[src/rtl/sdram_pkg.sv]
// Shared definitions for the SDRAM controller: pin command encodings,
// arbiter state encodings and default bus widths.
package sdram_pkg;

    // SDRAM commands as {cs_n, ras_n, cas_n, we_n}
    localparam logic [3:0] CMD_NOP  = 4'b0111;
    localparam logic [3:0] CMD_PRE  = 4'b0010;
    localparam logic [3:0] CMD_AREF = 4'b0001;
    localparam logic [3:0] CMD_ACT  = 4'b0011;
    localparam logic [3:0] CMD_WR   = 4'b0100;
    localparam logic [3:0] CMD_RD   = 4'b0101;

    // Default bus widths
    localparam int DEF_ADDR_W = 12;
    localparam int DEF_BANK_W = 2;

    // Arbiter states, binary encoded
    typedef enum logic [2:0] {
        ST_INIT  = 3'd0,
        ST_ARBIT = 3'd1,
        ST_AREF  = 3'd2,
        ST_WRITE = 3'd3,
        ST_READ  = 3'd4
    } state_e;

endpackage

[src/rtl/sdram_arbit_wdog.sv]
// Watchdog for a granted client: counts cycles spent in a busy state and
// flags expiry when the owner has not finished within TIMEOUT_CYC cycles.
module sdram_arbit_wdog #(
    parameter int TIMEOUT_CYC = 1023
) (
    input  logic clk,
    input  logic rst_n,
    input  logic i_busy,
    input  logic i_end,
    output logic o_expire
);

    localparam int CNT_W = $clog2(TIMEOUT_CYC + 1);

    logic [CNT_W-1:0] r_cnt;

    // r_cnt holds the number of completed cycles in the current busy state,
    // so the TIMEOUT_CYC-th busy cycle without an end flag is the expiry.
    assign o_expire = i_busy && !i_end && (r_cnt == CNT_W'(TIMEOUT_CYC - 1));

    // Count busy cycles; held at 0 while idle and cleared whenever the owner leaves
    always_ff @(posedge clk or negedge rst_n) begin
        if (!rst_n) begin
            r_cnt <= '0;
        end else if (!i_busy || i_end || o_expire) begin
            r_cnt <= '0;
        end else begin
            r_cnt <= r_cnt + 1'b1;
        end
    end

endmodule

[src/rtl/sdram_arbit.sv]
// SDRAM bus arbiter and command multiplexer. After init it grants one client
// at a time with priority refresh > write > read and routes that client's
// command/address/bank to the pins.
// Optional watchdog: define ARB_TIMEOUT_EN to abort a client that never ends.
module sdram_arbit
    import sdram_pkg::*;
#(
    parameter int ADDR_W      = DEF_ADDR_W,
    parameter int BANK_W      = DEF_BANK_W,
    parameter int TIMEOUT_CYC = 1023
) (
    input  logic              clk,
    input  logic              rst_n,
    input  logic [3:0]        init_cmd,
    input  logic [ADDR_W-1:0] init_addr,
    input  logic              flag_init_end,
    input  logic              ref_req,
    input  logic              flag_ref_end,
    input  logic [3:0]        aref_cmd,
    input  logic [ADDR_W-1:0] aref_addr,
    output logic              ref_en,
    input  logic              wr_req,
    input  logic              wr_end,
    input  logic [3:0]        wr_cmd,
    input  logic [ADDR_W-1:0] wr_addr,
    input  logic [BANK_W-1:0] wr_bank,
    output logic              wr_en,
    input  logic              rd_req,
    input  logic              rd_end,
    input  logic [3:0]        rd_cmd,
    input  logic [ADDR_W-1:0] rd_addr,
    input  logic [BANK_W-1:0] rd_bank,
    output logic              rd_en,
    output logic              sdram_cke,
    output logic [3:0]        sdram_cmd,
    output logic [ADDR_W-1:0] sdram_addr,
    output logic [BANK_W-1:0] sdram_bank,
    output logic              err_timeout
);

    state_e r_state;
    logic   r_ref_en;
    logic   r_wr_en;
    logic   r_rd_en;
    logic   r_cke;
    logic   w_owner_end;
    logic   w_expire;

    // End flag of whichever client currently owns the bus; others are ignored
    always_comb begin
        // NOTE: every always_comb output gets a default first so no path infers a latch.
        w_owner_end = 1'b0;
        case (r_state)
            ST_AREF:  w_owner_end = flag_ref_end;
            ST_WRITE: w_owner_end = wr_end;
            ST_READ:  w_owner_end = rd_end;
            default:  w_owner_end = 1'b0;
        endcase
    end

`ifdef ARB_TIMEOUT_EN
    logic w_busy;
    logic r_err;

    assign w_busy      = (r_state == ST_AREF) || (r_state == ST_WRITE) || (r_state == ST_READ);
    assign err_timeout = r_err;

    sdram_arbit_wdog #(
        .TIMEOUT_CYC (TIMEOUT_CYC)
    ) u_wdog (
        .clk      (clk),
        .rst_n    (rst_n),
        .i_busy   (w_busy),
        .i_end    (w_owner_end),
        .o_expire (w_expire)
    );
`else
    assign w_expire    = 1'b0;
    assign err_timeout = 1'b0;
`endif

    // Arbitration FSM with registered one-cycle grant pulses and clock enable
    always_ff @(posedge clk or negedge rst_n) begin
        if (!rst_n) begin
            r_state  <= ST_INIT;
            r_ref_en <= 1'b0;
            r_wr_en  <= 1'b0;
            r_rd_en  <= 1'b0;
            r_cke    <= 1'b0;
`ifdef ARB_TIMEOUT_EN
            r_err    <= 1'b0;
`endif
        end else begin
            // NOTE: state and registered outputs use non-blocking assignments so every
            // reader in this edge sees the pre-edge values.
            r_cke    <= 1'b1;
            r_ref_en <= 1'b0;
            r_wr_en  <= 1'b0;
            r_rd_en  <= 1'b0;
`ifdef ARB_TIMEOUT_EN
            r_err    <= w_expire;
`endif
            case (r_state)
                ST_INIT: begin
                    if (flag_init_end) r_state <= ST_ARBIT;
                end
                ST_ARBIT: begin
                    if (ref_req) begin
                        r_state  <= ST_AREF;
                        r_ref_en <= 1'b1;
                    end else if (wr_req) begin
                        r_state  <= ST_WRITE;
                        r_wr_en  <= 1'b1;
                    end else if (rd_req) begin
                        r_state  <= ST_READ;
                        r_rd_en  <= 1'b1;
                    end
                end
                ST_AREF, ST_WRITE, ST_READ: begin
                    if (w_owner_end || w_expire) r_state <= ST_ARBIT;
                end
                default: r_state <= ST_INIT;
            endcase
        end
    end

    // Pin mux driven straight from the registered state, no added latency
    always_comb begin
        sdram_cmd  = CMD_NOP;
        sdram_addr = '0;
        sdram_bank = '0;
        case (r_state)
            ST_INIT: begin
                sdram_cmd  = init_cmd;
                sdram_addr = init_addr;
            end
            ST_AREF: begin
                sdram_cmd  = aref_cmd;
                sdram_addr = aref_addr;
            end
            ST_WRITE: begin
                sdram_cmd  = wr_cmd;
                sdram_addr = wr_addr;
                sdram_bank = wr_bank;
            end
            ST_READ: begin
                sdram_cmd  = rd_cmd;
                sdram_addr = rd_addr;
                sdram_bank = rd_bank;
            end
            default: begin
                sdram_cmd  = CMD_NOP;
                sdram_addr = '0;
                sdram_bank = '0;
            end
        endcase
    end

    assign ref_en    = r_ref_en;
    assign wr_en     = r_wr_en;
    assign rd_en     = r_rd_en;
    assign sdram_cke = r_cke;

endmodule

[config.mk]
export PLATFORM = asap7
export DESIGN_NAME = sdram_arbit
export DESIGN_NICKNAME = d
export VERILOG_FILES = /design/src/rtl/sdram_pkg.sv /design/src/rtl/sdram_arbit_wdog.sv /design/src/rtl/sdram_arbit.sv
export SDC_FILE = /design/constraint.sdc
export NUM_CORES = 1
export LEC_CHECK = 0
export ABC_CLOCK_PERIOD_IN_PS = 240
export BUFFER_PORTS_ARGS = -buffer_cell BUFx2_ASAP7_75t_R
export CORE_UTILIZATION = 38
export CORNER = TC
export CTS_CLUSTER_SIZE = 14
export DETAILED_ROUTE_END_ITERATION = 10
export PLACE_DENSITY = 0.82
export SYNTH_ARGS = -nofsm -noshare
export SYNTH_HDL_FRONTEND = slang
export SYNTH_SLANG_ARGS = --single-unit
[constraint.sdc]
# times in ps, capacitances in fF
create_clock -name clk -period 240 [get_ports clk]
set_input_delay 0 -clock clk [delete_from_list [all_inputs] [get_ports clk]]
set_output_delay 0 -clock clk [all_outputs]
set_load 10 [all_outputs]
# ---- Word level (Yosys, flattened, before mapping)
# Index checks and enable logic that the tools add are counted.
dict set report word_totals {
  regBits 7
  in_bits 77
  out_inout_bits 23
  elab_cells 34
}
dict set report classes {
  eq_ne 7
  mux 19
  reduce_logical 3
}
# cell n
set op_table {}
lappend op_table {{$pmux W12 S4} 1}
lappend op_table {{$pmux W4 S4} 1}
lappend op_table {{$mux W3} 5}
lappend op_table {{$mux W1} 9}
lappend op_table {{$pmux W3 S3} 1}
lappend op_table {{$eq A3 B2 Y1 const B} 2}
lappend op_table {{$ne A2 B2 Y1 const B} 2}
lappend op_table {{$ne A4 B4 Y1 const B} 1}
lappend op_table {{$pmux W2 S2} 1}
lappend op_table {{$eq A3 B1 Y1 const B} 1}
lappend op_table {{$eq A3 B3 Y1 const B} 1}
lappend op_table {{$logic_not A3 Y1} 1}
lappend op_table {{$pmux W1 S3} 1}
lappend op_table {{$reduce_and A3 Y1} 1}
lappend op_table {{$reduce_or A3 Y1} 1}

# ---- Depth between registers and ports, before layout
# Gate-level depths: netlist of the first run.
dict set report logic_depth {
  depth_word 4
  mapped_depth 5
  ltp_nobuf 4
}

# ---- Worst setup path after synthesis of the first run
# No wires, ideal clock.
dict set report synth_timing {
  path_type {reg2out}
  start {reg r_state[1]}
  end {out sdram_addr[10]}
  t_arrival_ps 224.0
  required_ps 240.0
  setup_slack_ps 16.0
  stages_incl_launch_ff 6
  n_path_buf 1
  path_cell_list {DFFASRHQNx1 -> BUFx6f -> AND2x2 -> AO21x1 -> AO32x1 -> AO21x1}
}
dict set report synth_between {
  elab_chain_cells 2
  word_cells_on_any_way 5
  classes_between {eq/ne: 3; mux: 1; reduce/logical: 1}
}
# item line
set synth_lines {}
lappend synth_lines {{from (decl)} sdram_arbit.sv:41} ;# state_e r_state;
lappend synth_lines {{from (signal assigned)} sdram_arbit.sv:85} ;# r_state <= ST_INIT;
lappend synth_lines {{from (signal assigned)} sdram_arbit.sv:105} ;# if (flag_init_end) r_state <= ST_ARBIT;
lappend synth_lines {{from (signal assigned)} sdram_arbit.sv:109} ;# r_state <= ST_AREF;
lappend synth_lines {{$eq A3 B3 Y1, or another cell as far along} sdram_arbit.sv:132} ;# case (r_state)
lappend synth_lines {{$pmux W12 S4 *} sdram_arbit.sv:132}
lappend synth_lines {{to (decl)} sdram_arbit.sv:36} ;# output logic [ADDR_W-1:0] sdram_addr,
# Mark *: on every way between the ends. The rest lies on a longest branch, timed or not.

# ---- Worst setup path in the final report of the first run
# Same ends and word-level chain as after synthesis.

==> results.py, run 1 <==
metrics = {
    "route": {
        "drtIter0Drc": 27,
        "wl_m4_um": 90,
        "num_vias": 1741,
        "ant_nets": 0,
        "avgViaCountPerCell": 6.240,
        "first_pass_iters": 3,
        "wl_um": 534,
        "drt-m2-wl_um": 163,
        "wire_per_inst_um": 1.914,
        "drc": 0,
        "m3WireLength_um": 241,
    },
    "critical_path": {
        "rr_worst_depth": 5,
        "required_ps": 240,
        "path_max_fanout": 7,
        "end_kind": "output port",
        "critical_path.slowest_cell": "DFFASRHQNx1",
        "crit_arrival_ps": 274,
        "timing.rr.start": "r_state[1]",
        "timing.rr.end": "rd_en",
        "path_class": "flop to output port",
        "path_cells": "BUFx6f, AND2x4, AO21x1, AO32x1, AO21x1, BUFx6f",
        "max_stage_delay_ps": 82,
        "rrSetupSlack_ps": 5,
        "startpoint_type": "flop",
    },
    "layout": {
        "areaGrowthSynthToFinish_pct": 105.1,
        "final_cells": 279,
        "drive_gt1_share_pct": 71.13,
        "antenna_cells": 0,
        "finalNetCount": 317,
    },
    "timing": {
        "grt_setup_unrepaired": "yes",
        "max_freq_ghz": 3.648,
        "setup_viol": 18,
        "drv_slew": 0,
        "fin_worst_skew_ps": 1.493,
        "maxSlewHeadroom_pct": 80.76,
        "period_needed_ps": 274.1,
        "hold_viol_final": 0,
        "tightest_slew_ps": 61.55,
        "setup_ws_ps": -34.13,
        "post-route-period-util_pct": 114.2,
    },
    "run_status": {
        "status": "complete, but fails checks",
        "violations": "negative setup slack",
    },
    "floorplanning": {
        "die_area_um2": 59.75,
        "core_area_um2": 30.62,
        "die_h_um": 7.730,
        "chipWidth_um": 7.730,
        "initial_utilization_pct": 40.76,
        "rows": 20,
        "io-pin-count": 100,
    },
    "hold_path": {
        "hold_start": "ref_req",
        "hold_path.class": "primary input to flop",
        "hold_end": "ref_en",
        "hold_depth": 3,
    },
    "logic_synthesis": {
        "yosys_warnings": 1,
        "syn_area_um2": 12.48,
        "ys_seq_area_share_pct": 21.26,
        "syn_inst": 105,
        "ys_types": 25,
        "synth.area.top_cells": "DFFASRHQNx1 (21%), AO21x1 (15%), AO222x2 (15%)",
        "syn_area_per_cell_um2": 0.1189,
        "synth-seq-cells": 7,
        "synth_top_area_cell": "DFFASRHQNx1",
        "synth_top_area_share_pct": 21.26,
    },
    "clocking": {
        "clkTransAtPathRegs_ps": 16,
        "cts_sinks": 7,
        "clk_latency_ps": 38,
        "cts_tree": "done",
        "cts_max_level": 1,
        "clk_path_buf_depth": 2,
        "cts_inserted_buffers": 3,
        "clock-root-buffer": "BUFx2",
    },
    "place": {
        "numPlacedInstances": 253,
        "port-buffer-count": 98,
        "post-place-ws_ps": -0.7791,
        "place_congestion": 0.5565,
        "dp_hpwl_um": 394.4,
    },
    "grt": {
        "grt_max_degree": 12,
        "grt_pass1_vias": 1704,
        "track_usage_pct": 10.44,
        "grt_pass1_wl_um": 792,
        "gr-total-overflow": 0,
    },
    "pwr": {
        "p_seq_share_pct": 6.3,
        "internal_power_uw": 386.0,
        "switchingPower_uw": 402.4,
        "swShare_pct": 51.03,
        "power.share.clock_pct": 3.9,
        "p_leak_uw": 0.02382,
        "comb_power_share_pct": 89.8,
        "power_density_nw_per_um2": 30790,
        "ir_drop_uv": 22140,
    },
    "job": {
        "drv_cap": 0,
    },
}
==> worst max path at each step <==
stage                     from        endpoint  slack, ps  cells after the start
global route        r_state[1]  sdram_addr[10]        -40                      6
detailed placement  r_state[1]  sdram_addr[10]       -0.8                      6
finish              r_state[1]  sdram_addr[10]        -34                      6
global placement    r_state[1]   sdram_addr[9]          3                      6
CTS                 r_state[1]  sdram_addr[10]        -33                      6
floorplan           r_state[1]  sdram_addr[10]         16                      5
==> per-layer routing <==
metal  track usage (%)  vias up  part of all wire [%]
M7                   0        -                     0
M1                   -      661                     -
M5               5.007        0                   7.3
M2               21.22      858                    31
M3               20.98      188                    45
M6                   0        0                     0
M4               3.854       34                    17
==> registers in the layout, summed over array words and instances (netlist names) <==
name and flops:
r_state 3, rd_en 1, sdram_cke 1, wr_en 1, ref_en 1
==> critical path: cells and delay by family (launching register included) <==
kind / cells / cell delay, ps
simple gates: 1 / 19
flops: 1 / 82
buf+inv: 2 / 57
compound gates: 3 / 76
==> power by group through the flow <==
stage,Sequential [uW],Clock (uW),Combinational [uW]
2_1_floorplan,48.2,0,442
3_3_place_gp,49.7,0,552
3_5_place_dp,50.3,0,556
4_1_cts,49.9,30.1,676
5_1_grt,50.6,31.8,725
6_report,49.9,30.7,708
==> cells in the final DEF (no fill, tap or decap), types with 2 or more instances in the layout <==
cell type	instances
BUFx3	14
OAI22x1	2
AO32x1	7
TIEHIx1	8
DFFASRHQNx1	7
NOR2x1	2
INVx1	11
NOR2x2	2
NAND2x1	2
AO22x1	4
AND2x4	8
BUFx6f	24
BUFx2	97
AO21x1	22
AO222x2	11
AND2x2	7
==> synth_stat cells <==
master	instances
AO222x2	11
OAI22x1	2
BUFx4f	1
AO21x1	22
OA21x2	1
INVx1	11
TIELOx1	1
TIEHIx1	1
AOI22x1	1
AND2x2	15
NAND2x2	1
AND3x1	3
AOI21x1	1
AND4x2	1
OR2x2	1
BUFx2	3
AO21x2	1
NAND2x1	2
DFFASRHQNx1	7
NOR2x1	2
BUFx6f	2
AO22x1	4
NOR2x2	1
AO32x1	7
BUFx3	3
==> through the flow <==
step	area [um2]	total power (uW)	setup TNS (ps)	util [%]	hold WS, ps
3_5_place_dp	21.37	606.6	-1.690	69.81	-0.8242
6_report	25.60	788.4	-468.9	83.62	3.313
3_3_place_gp	21.37	601.8	0	69.81	-1.352
2_1_floorplan	12.79	489.7	0	-	-21.16
5_1_grt	25.60	807.6	-572.4	83.62	3.586
4_1_cts	24.77	755.8	-408.9	80.90	3.328
==> area by class of cell <==
cell class                 count  area, um2
timing repair buffer         131      11.50
multi-input combinational     77      9.113
fill                         138      5.016
sequential                     7      2.654
tap                           40      1.166
inverter                      11     0.4811
tie                            9     0.3937
clock buffer                   4     0.2916
==> cell families (layout without fill, tap and decap cells) <==
family | Yosys count | count (layout) | synth area share, %
AOI/OAI and AO/OA | 50 | 50 | 47.66
and+or+nand+nor | 26 | 27 | 19.39
buffers and inverters | 20 | 146 | 10.98
DFF | 7 | 7 | 21.26
other | 2 | 9 | 0.7009
==> what timing repair did <==
item                       4_1_cts  5_1_grt
gates cloned                     1        1
setup endpoints to repair       18       18
hold endpoints to repair        12        0
hold buffers                    12        0
resized for setup               60        9
pin swaps                       11        9
setup buffers                    6        2
(Power assumes the default switching activity.)
==> run 2, diff against run 1 <==
--- a/config.mk
+++ b/config.mk
@@ -5,9 +5,10 @@
 export SDC_FILE = /design/constraint.sdc
 export NUM_CORES = 1
 export LEC_CHECK = 0
+export ABC_AREA = 1
 export ABC_CLOCK_PERIOD_IN_PS = 240
 export BUFFER_PORTS_ARGS = -buffer_cell BUFx2_ASAP7_75t_R
-export CORE_UTILIZATION = 38
+export CORE_UTILIZATION = 41
 export CORNER = TC
 export CTS_CLUSTER_SIZE = 14
 export DETAILED_ROUTE_END_ITERATION = 10
==> run 2 against run 1 <==
  * The run still ends with negative setup slack unresolved
  * Fmax down 2.5%
  * Synthesized area up 24%
  * Core utilization down 1.1 points
  * Clock skew rose by 1.2 ps
  * Synthesized cell count increased by 33%
  * Via count is 13% higher
  * Flip-flop and latch count stayed put
  * Non-clock buffer count grew 1
  * Register-to-register slack lost 19 ps
  * Wire length grew 16%
  * Sequential share of layout area down 1.5 points
  * Critical endpoint is now sdram_cmd[0]
  * Largest cell class is now multi-input gates
==> results.py, run 2 <==
metrics = {
    "run_status": {
        "status": "complete, but fails checks",
        "violations": "negative setup slack",
    },
    "logic_synthesis": {
        "synthSimpleGateAreaFrac_pct": 47.65,
        "synth_comb_area_leader": "simple AND/OR/NAND/NOR gates",
        "synth.most_common_cell": "AND2x2",
        "ys_seq_area_share_pct": 17.14,
        "synth.area.top_cells": "DFFASRHQNx1 (17%), AND2x2 (14%), AO22x1 (14%)",
        "synth_compound_area_share_pct": 22.79,
        "synthXorXnorAreaFrac_pct": 0,
        "ys.flop_type": "DFFASRHQNx1",
        "ys_top_cells_by_count": "AND2x2 (25), AO22x1 (16), INVx1 (16), OR3x1 (16), NOR2x1 (11)",
        "syn_inst": 140,
        "syn_area_um2": 15.48,
        "syn_area_per_cell_um2": 0.1106,
        "synth_top_area_share_pct": 17.14,
        "synth-seq-cells": 7,
        "ys_types": 25,
        "async_flop_share_pct": 100.0,
        "synth_top_area_cell": "DFFASRHQNx1",
        "synth_adder_area_share_pct": 0,
        "yosys_warnings": 1,
    },
    "route": {
        "drt-m2-wl_um": 190,
        "wl_um": 620,
        "wire_per_inst_um": 1.896,
        "drc": 0,
        "num_vias": 1959,
        "ant_nets": 0,
        "wl_m4_um": 76,
        "m3WireLength_um": 279,
        "drtIter0Drc": 14,
        "first_pass_iters": 4,
        "avgViaCountPerCell": 5.991,
    },
    "pwr": {
        "power.share.clock_pct": 3.2,
        "internal_power_uw": 448.3,
        "p_leak_uw": 0.02855,
        "switchingPower_uw": 509.4,
        "comb_power_share_pct": 91.8,
        "power_density_nw_per_um2": 32030,
        "ir_drop_uv": 11450,
        "swShare_pct": 53.19,
        "p_seq_share_pct": 5.0,
    },
    "grt": {
        "grt_max_degree": 10,
        "gr-total-overflow": 0,
        "track_usage_pct": 10.18,
        "grt_pass1_wl_um": 853,
        "grt_pass1_vias": 1861,
    },
    "timing": {
        "period_needed_ps": 281.2,
        "post-route-period-util_pct": 117.2,
        "setup-tns-final_ps": -667.6,
        "grt_setup_unrepaired": "yes",
        "setup_viol": 21,
        "hold_viol_final": 0,
        "setup_ws_ps": -41.22,
        "maxSlewHeadroom_pct": 84.02,
        "tightest_slew_ps": 51.13,
        "timing.hold.ws_ps": 2.944,
        "fin_worst_skew_ps": 2.699,
        "drv_slew": 0,
        "max_freq_ghz": 3.556,
    },
    "critical_path": {
        "end_kind": "output port",
        "max_stage_delay_ps": 64,
        "path_max_fanout": 5,
        "path_class": "flop to output port",
        "critical_path.slowest_cell": "DFFASRHQNx1",
        "required_ps": 240,
        "path_cells": "BUFx3, NAND2x2, BUFx6f, NOR2x2, AO22x1, OR3x2, BUFx6f",
        "crit_top_cell": "BUFx6f",
        "startpoint_type": "flop",
        "timing.rr.start": "r_state[0]",
        "crit_arrival_ps": 281,
        "startpoint": "r_state[1]",
    },
    "hold_path": {
        "hold_path.class": "primary input to asynchronous set/reset pin",
    },
    "layout": {
        "drive_gt1_share_pct": 69.96,
        "antenna_cells": 0,
        "fillers": 154,
        "final_util_pct": 82.50,
        "largest_register": "r_state",
        "largest_reg_flops": 3,
        "final_cells": 327,
        "areaGrowthSynthToFinish_pct": 93.13,
        "finalNetCount": 361,
        "layout_commonest_cell": "BUFx2",
        "mostFrequentLayoutCells": "BUFx2 (90), BUFx6f (26), AND2x2 (23)",
    },
    "clocking": {
        "clk_path_buf_depth": 2,
        "cts_sinks": 7,
        "clkTransAtPathRegs_ps": 17,
        "cts_tree": "done",
        "cts_inserted_buffers": 3,
        "clk_latency_ps": 39,
        "clock-root-buffer": "BUFx2",
        "cts_max_level": 1,
    },
    "place": {
        "post-place-ws_ps": -13.32,
        "numPlacedInstances": 295,
        "dp_hpwl_um": 408.7,
        "port-buffer-count": 98,
        "place_congestion": 0.5217,
    },
    "floorplanning": {
        "die_h_um": 8.145,
        "io-pin-count": 100,
        "core_area_um2": 36.25,
        "rows": 22,
        "die_area_um2": 66.34,
        "chipWidth_um": 8.145,
        "initial_utilization_pct": 42.72,
    },
    "job": {
        "drv_cap": 0,
    },
}
[run 2: cell types whose count changed after synthesis, sizes merged, moves of 5 or more]
cell | before | now
AND2 | 15 | 25
AO21 | 23 | 3
OR3 | 0 | 16
AO32 | 7 | 2
OAI21 | 0 | 7
NOR2 | 3 | 14
INV | 11 | 19
AO222 | 11 | 0
AO22 | 4 | 16
[run 2: metrics by stage]
| step | instance area, um2 | power (uW) |
|---|---|---|
| after floorplan | 16.20 | 588.9 |
| after global placement | 24.82 | 705.4 |
| after detailed placement | 24.82 | 709.1 |
| after CTS | 27.72 | 855.5 |
| after global routing | 29.90 | 980.8 |
| final | 29.90 | 957.8 |
[run 2: worst paths after layout]
check | end | slack (ps) | cells after the start
setup / recovery | sdram_cmd[0] | -41 | 7
hold / removal | r_state[2] | 3 | 4
setup reg to reg | r_state[2] | -14 | 8
hold reg to reg | r_state[2] | 95 | 3
max in group asynchronous | rd_en | 221 | 4
min in group clk | ref_en | 4 | 4
[run 2: metal layers]
layer / GRT usage (%) / share of wire, % / vias up
M1: - / - / 750
M2: 19.35 / 31 / 961
M3: 20.43 / 45 / 182
M4: 2.663 / 12 / 66
M5: 7.667 / 12 / 0
M6: 0 / 0 / 0
M7: 0 / 0 / -
[run 2: power groups by stage]
stage	Clock [uW]	Sequential (uW)	Combinational, uW
final	30.9	47.6	879
after floorplan	0	54.8	534
after global placement	0	49.7	656
after detailed placement	0	50.1	659
after global routing	32.4	47.9	901
after CTS	29.6	47.6	778
[run 2: kinds of logic (layout without fill, tap and decap cells)]
logic type	count (synthesis)	count (layout)
simple gates	76	82
compound gates	29	29
other cells	2	9
flops	7	7
buf+inv	26	156
[run 2: layout make-up]
type	instances	area [um2]	area share [%]
repair buffers	132	11.81	39.49
clock buffers	4	0.2916	0.9751
well taps	44	1.283	4.291
flip-flops and latches	7	2.654	8.874
tie cells	9	0.3937	1.316
repair inverters	1	0.05832	0.1950
inverters	19	0.9623	3.218
multi-input cells	111	12.45	41.64
[run 2: worst max-delay path, delay by kind of cell, from the launching register on]
kind,cells,cell delay [ps]
buffers and inverters,3,77
AO/OA/AOI/OAI,1,29
flip-flops,1,64
AND/OR/NAND/NOR,3,68
[run 2: timing repair]
action	4_1_cts	5_1_grt
setup buffers	2	13
endpoints found under the hold margin	11	0
resized for setup	48	29
cloned	7	1
setup endpoints to repair	21	21
hold buffers	6	0
pin swaps	9	23
==> run 3, diff against run 2 <==
--- a/config.mk
+++ b/config.mk
@@ -8,11 +8,12 @@
 export ABC_AREA = 1
 export ABC_CLOCK_PERIOD_IN_PS = 240
 export BUFFER_PORTS_ARGS = -buffer_cell BUFx2_ASAP7_75t_R
-export CORE_UTILIZATION = 41
+export CORE_UTILIZATION = 40
 export CORNER = TC
 export CTS_CLUSTER_SIZE = 14
 export DETAILED_ROUTE_END_ITERATION = 10
-export PLACE_DENSITY = 0.82
+export PLACE_DENSITY = 0.8
+export SETUP_SLACK_MARGIN = 15.0
 export SYNTH_ARGS = -nofsm -noshare
 export SYNTH_HDL_FRONTEND = slang
 export SYNTH_SLANG_ARGS = --single-unit
==> run 3 against run 2 <==
  * The run still ends with negative setup slack unresolved
  * Worst hold slack gained 1.6 ps
  * Fmax grew 0.46%
  * Critical path depth is the same
  * Sequential power grew 1%
  * Critical path type unchanged
  * Largest power group unchanged
  * Highest routed layer unchanged
==> results.py, run 3 (synthesized netlist as in run 2, its figures left out) <==
metrics = {
    "floorplanning": {
        "die_area_um2": 67.58,
        "core_area_um2": 36.57,
        "chipWidth_um": 8.221,
        "rows": 22,
        "initial_utilization_pct": 42.34,
        "die_h_um": 8.221,
        "io-pin-count": 100,
    },
    "timing": {
        "setup_ws_ps": -39.93,
        "drv_slew": 0,
        "tightest_slew_ps": 54.53,
        "max_freq_ghz": 3.572,
        "period_needed_ps": 279.9,
        "maxSlewHeadroom_pct": 82.96,
        "fin_worst_skew_ps": 1.302,
        "setup-tns-final_ps": -731.6,
        "post-route-period-util_pct": 116.6,
        "grt_setup_unrepaired": "yes",
        "setup_viol": 21,
        "hold_viol_final": 0,
    },
    "pwr": {
        "p_seq_share_pct": 5.2,
        "comb_power_share_pct": 91.6,
        "swShare_pct": 52.59,
        "power_density_nw_per_um2": 31990,
        "fin_total_pwr_uw": 925.9,
        "switchingPower_uw": 487.0,
        "p_leak_uw": 0.02769,
        "internal_power_uw": 439.0,
        "ir_drop_uv": 11130,
        "power.share.clock_pct": 3.2,
    },
    "critical_path": {
        "required_ps": 240,
        "startpoint_type": "flop",
        "path_class": "flop to output port",
        "path_max_fanout": 7,
        "timing.rr.end": "r_state[1]",
        "timing.rr.start": "r_state[1]",
        "startpoint": "r_state[1]",
        "rrSetupSlack_ps": -26,
        "crit_arrival_ps": 280,
        "end_kind": "output port",
        "rr_worst_depth": 10,
        "critPathCapture": "sdram_addr[10]",
    },
    "layout": {
        "layout_commonest_cell": "BUFx2",
        "mostFrequentLayoutCells": "BUFx2 (90), BUFx6f (27), AND2x2 (23)",
        "areaGrowthSynthToFinish_pct": 86.91,
        "final_util_pct": 79.15,
        "largest_reg_flops": 3,
        "largest_register": "r_state",
        "antenna_cells": 0,
        "drive_gt1_share_pct": 70.18,
        "finalNetCount": 353,
    },
    "clocking": {
        "cts_inserted_buffers": 3,
        "cts_tree": "done",
        "cts_max_level": 1,
        "cts_sinks": 7,
        "clk_path_buf_depth": 2,
        "clkTransAtPathRegs_ps": 15,
        "clk_latency_ps": 37,
        "clock-root-buffer": "BUFx2",
    },
    "run_status": {
        "violations": "negative setup slack",
        "status": "complete, but fails checks",
    },
    "place": {
        "dp_hpwl_um": 398.6,
        "post-place-ws_ps": -12.42,
        "port-buffer-count": 98,
        "place_congestion": 0.5100,
    },
    "grt": {
        "grt_pass1_wl_um": 838,
        "grt_pass1_vias": 1884,
        "gr-total-overflow": 0,
        "grt_max_degree": 11,
        "track_usage_pct": 9.707,
    },
    "route": {
        "wire_per_inst_um": 1.708,
        "drc": 0,
        "first_pass_iters": 2,
        "ant_nets": 0,
        "wl_um": 545,
        "num_vias": 1882,
        "drtIter0Drc": 15,
        "avgViaCountPerCell": 5.900,
    },
    "job": {
        "drv_cap": 0,
    },
    "hold_path": {
        "hold_path.class": "primary input to asynchronous set/reset pin",
    },
}
run 3: changes by cell type in the layout (fill, tap and decap cells not counted), moves of 2 or more:
cell / previous run / this run
INVx4: 2 / 0
AO22x2: 1 / 3
NOR2x2: 10 / 8
INVx3: 0 / 2
BUFx3: 20 / 15
AO22x1: 15 / 13
run 3: critical path: stages, from the launching register on:
cell	delay, ps
DFFASRHQNx1	68
BUFx3	28
INVx3	10
NAND2x2	20
NOR2x2	23
AO22x1	31
OR3x2	36
BUFx6f	23
run 3: worst min-delay path by stage:
stage,startpoint,endpoint,slack (ps),cells past startpoint
6_report,rst_n,wr_en,5,4
5_1_grt,ref_req,ref_en,7,4
4_1_cts,rst_n,rd_en,4,4
3_5_place_dp,rst_n,wr_en,-1,1
3_3_place_gp,rst_n,wr_en,-1,1
2_1_floorplan,rst_n,r_state[0],-21,0
run 3: area by class of cell:
| type | instances | area [um2] |
|---|---|---|
| inverters | 19 | 0.9477 |
| flip-flops and latches | 7 | 2.654 |
| multi-input cells | 108 | 11.85 |
| tie cells | 9 | 0.3937 |
| clock buffers | 4 | 0.2916 |
| well taps | 44 | 1.283 |
| repair buffers | 128 | 11.52 |
| fillers | 174 | 7.625 |
run 3: metrics by stage:
stage / hold WS (ps) / std cells / cell area [um2]
after global routing: 6.525 / 319 / 28.94
after global placement: -1.454 / 295 / 24.83
final: 4.577 / 319 / 28.94
after detailed placement: -1.413 / 295 / 24.83
after CTS: 3.563 / 317 / 28.11
after floorplan: -21.16 / 147 / 16.21
run 3: what timing repair did:
item,CTS,global route
setup buffers,8,3
endpoints found under the hold margin,11,0
hold buffers,6,0
gates cloned,4,0
gates resized for setup,55,20
endpoints found under the setup margin,21,21
pin swaps,7,23
run 3: routing by layer:
| metal | track usage [%] | vias up | wire length [um] |
|---|---|---|---|
| M6 | 0 | 0 | 0 |
| M5 | 6.637 | 0 | 77 |
| M3 | 19.49 | 171 | 239 |
| M2 | 19.13 | 914 | 166 |
| M4 | 2.457 | 64 | 62 |
| M1 | - | 733 | - |
| M7 | 0 | - | 0 |
run 3: power by group through the flow:
stage	Clock [uW]	Sequential [uW]	Combinational [uW]
5_1_grt	30.9	48.8	869
3_3_place_gp	0	49.8	661
4_1_cts	29.3	49.3	797
3_5_place_dp	0	50.1	662
6_report	29.4	48.3	848
2_1_floorplan	0	54.8	535
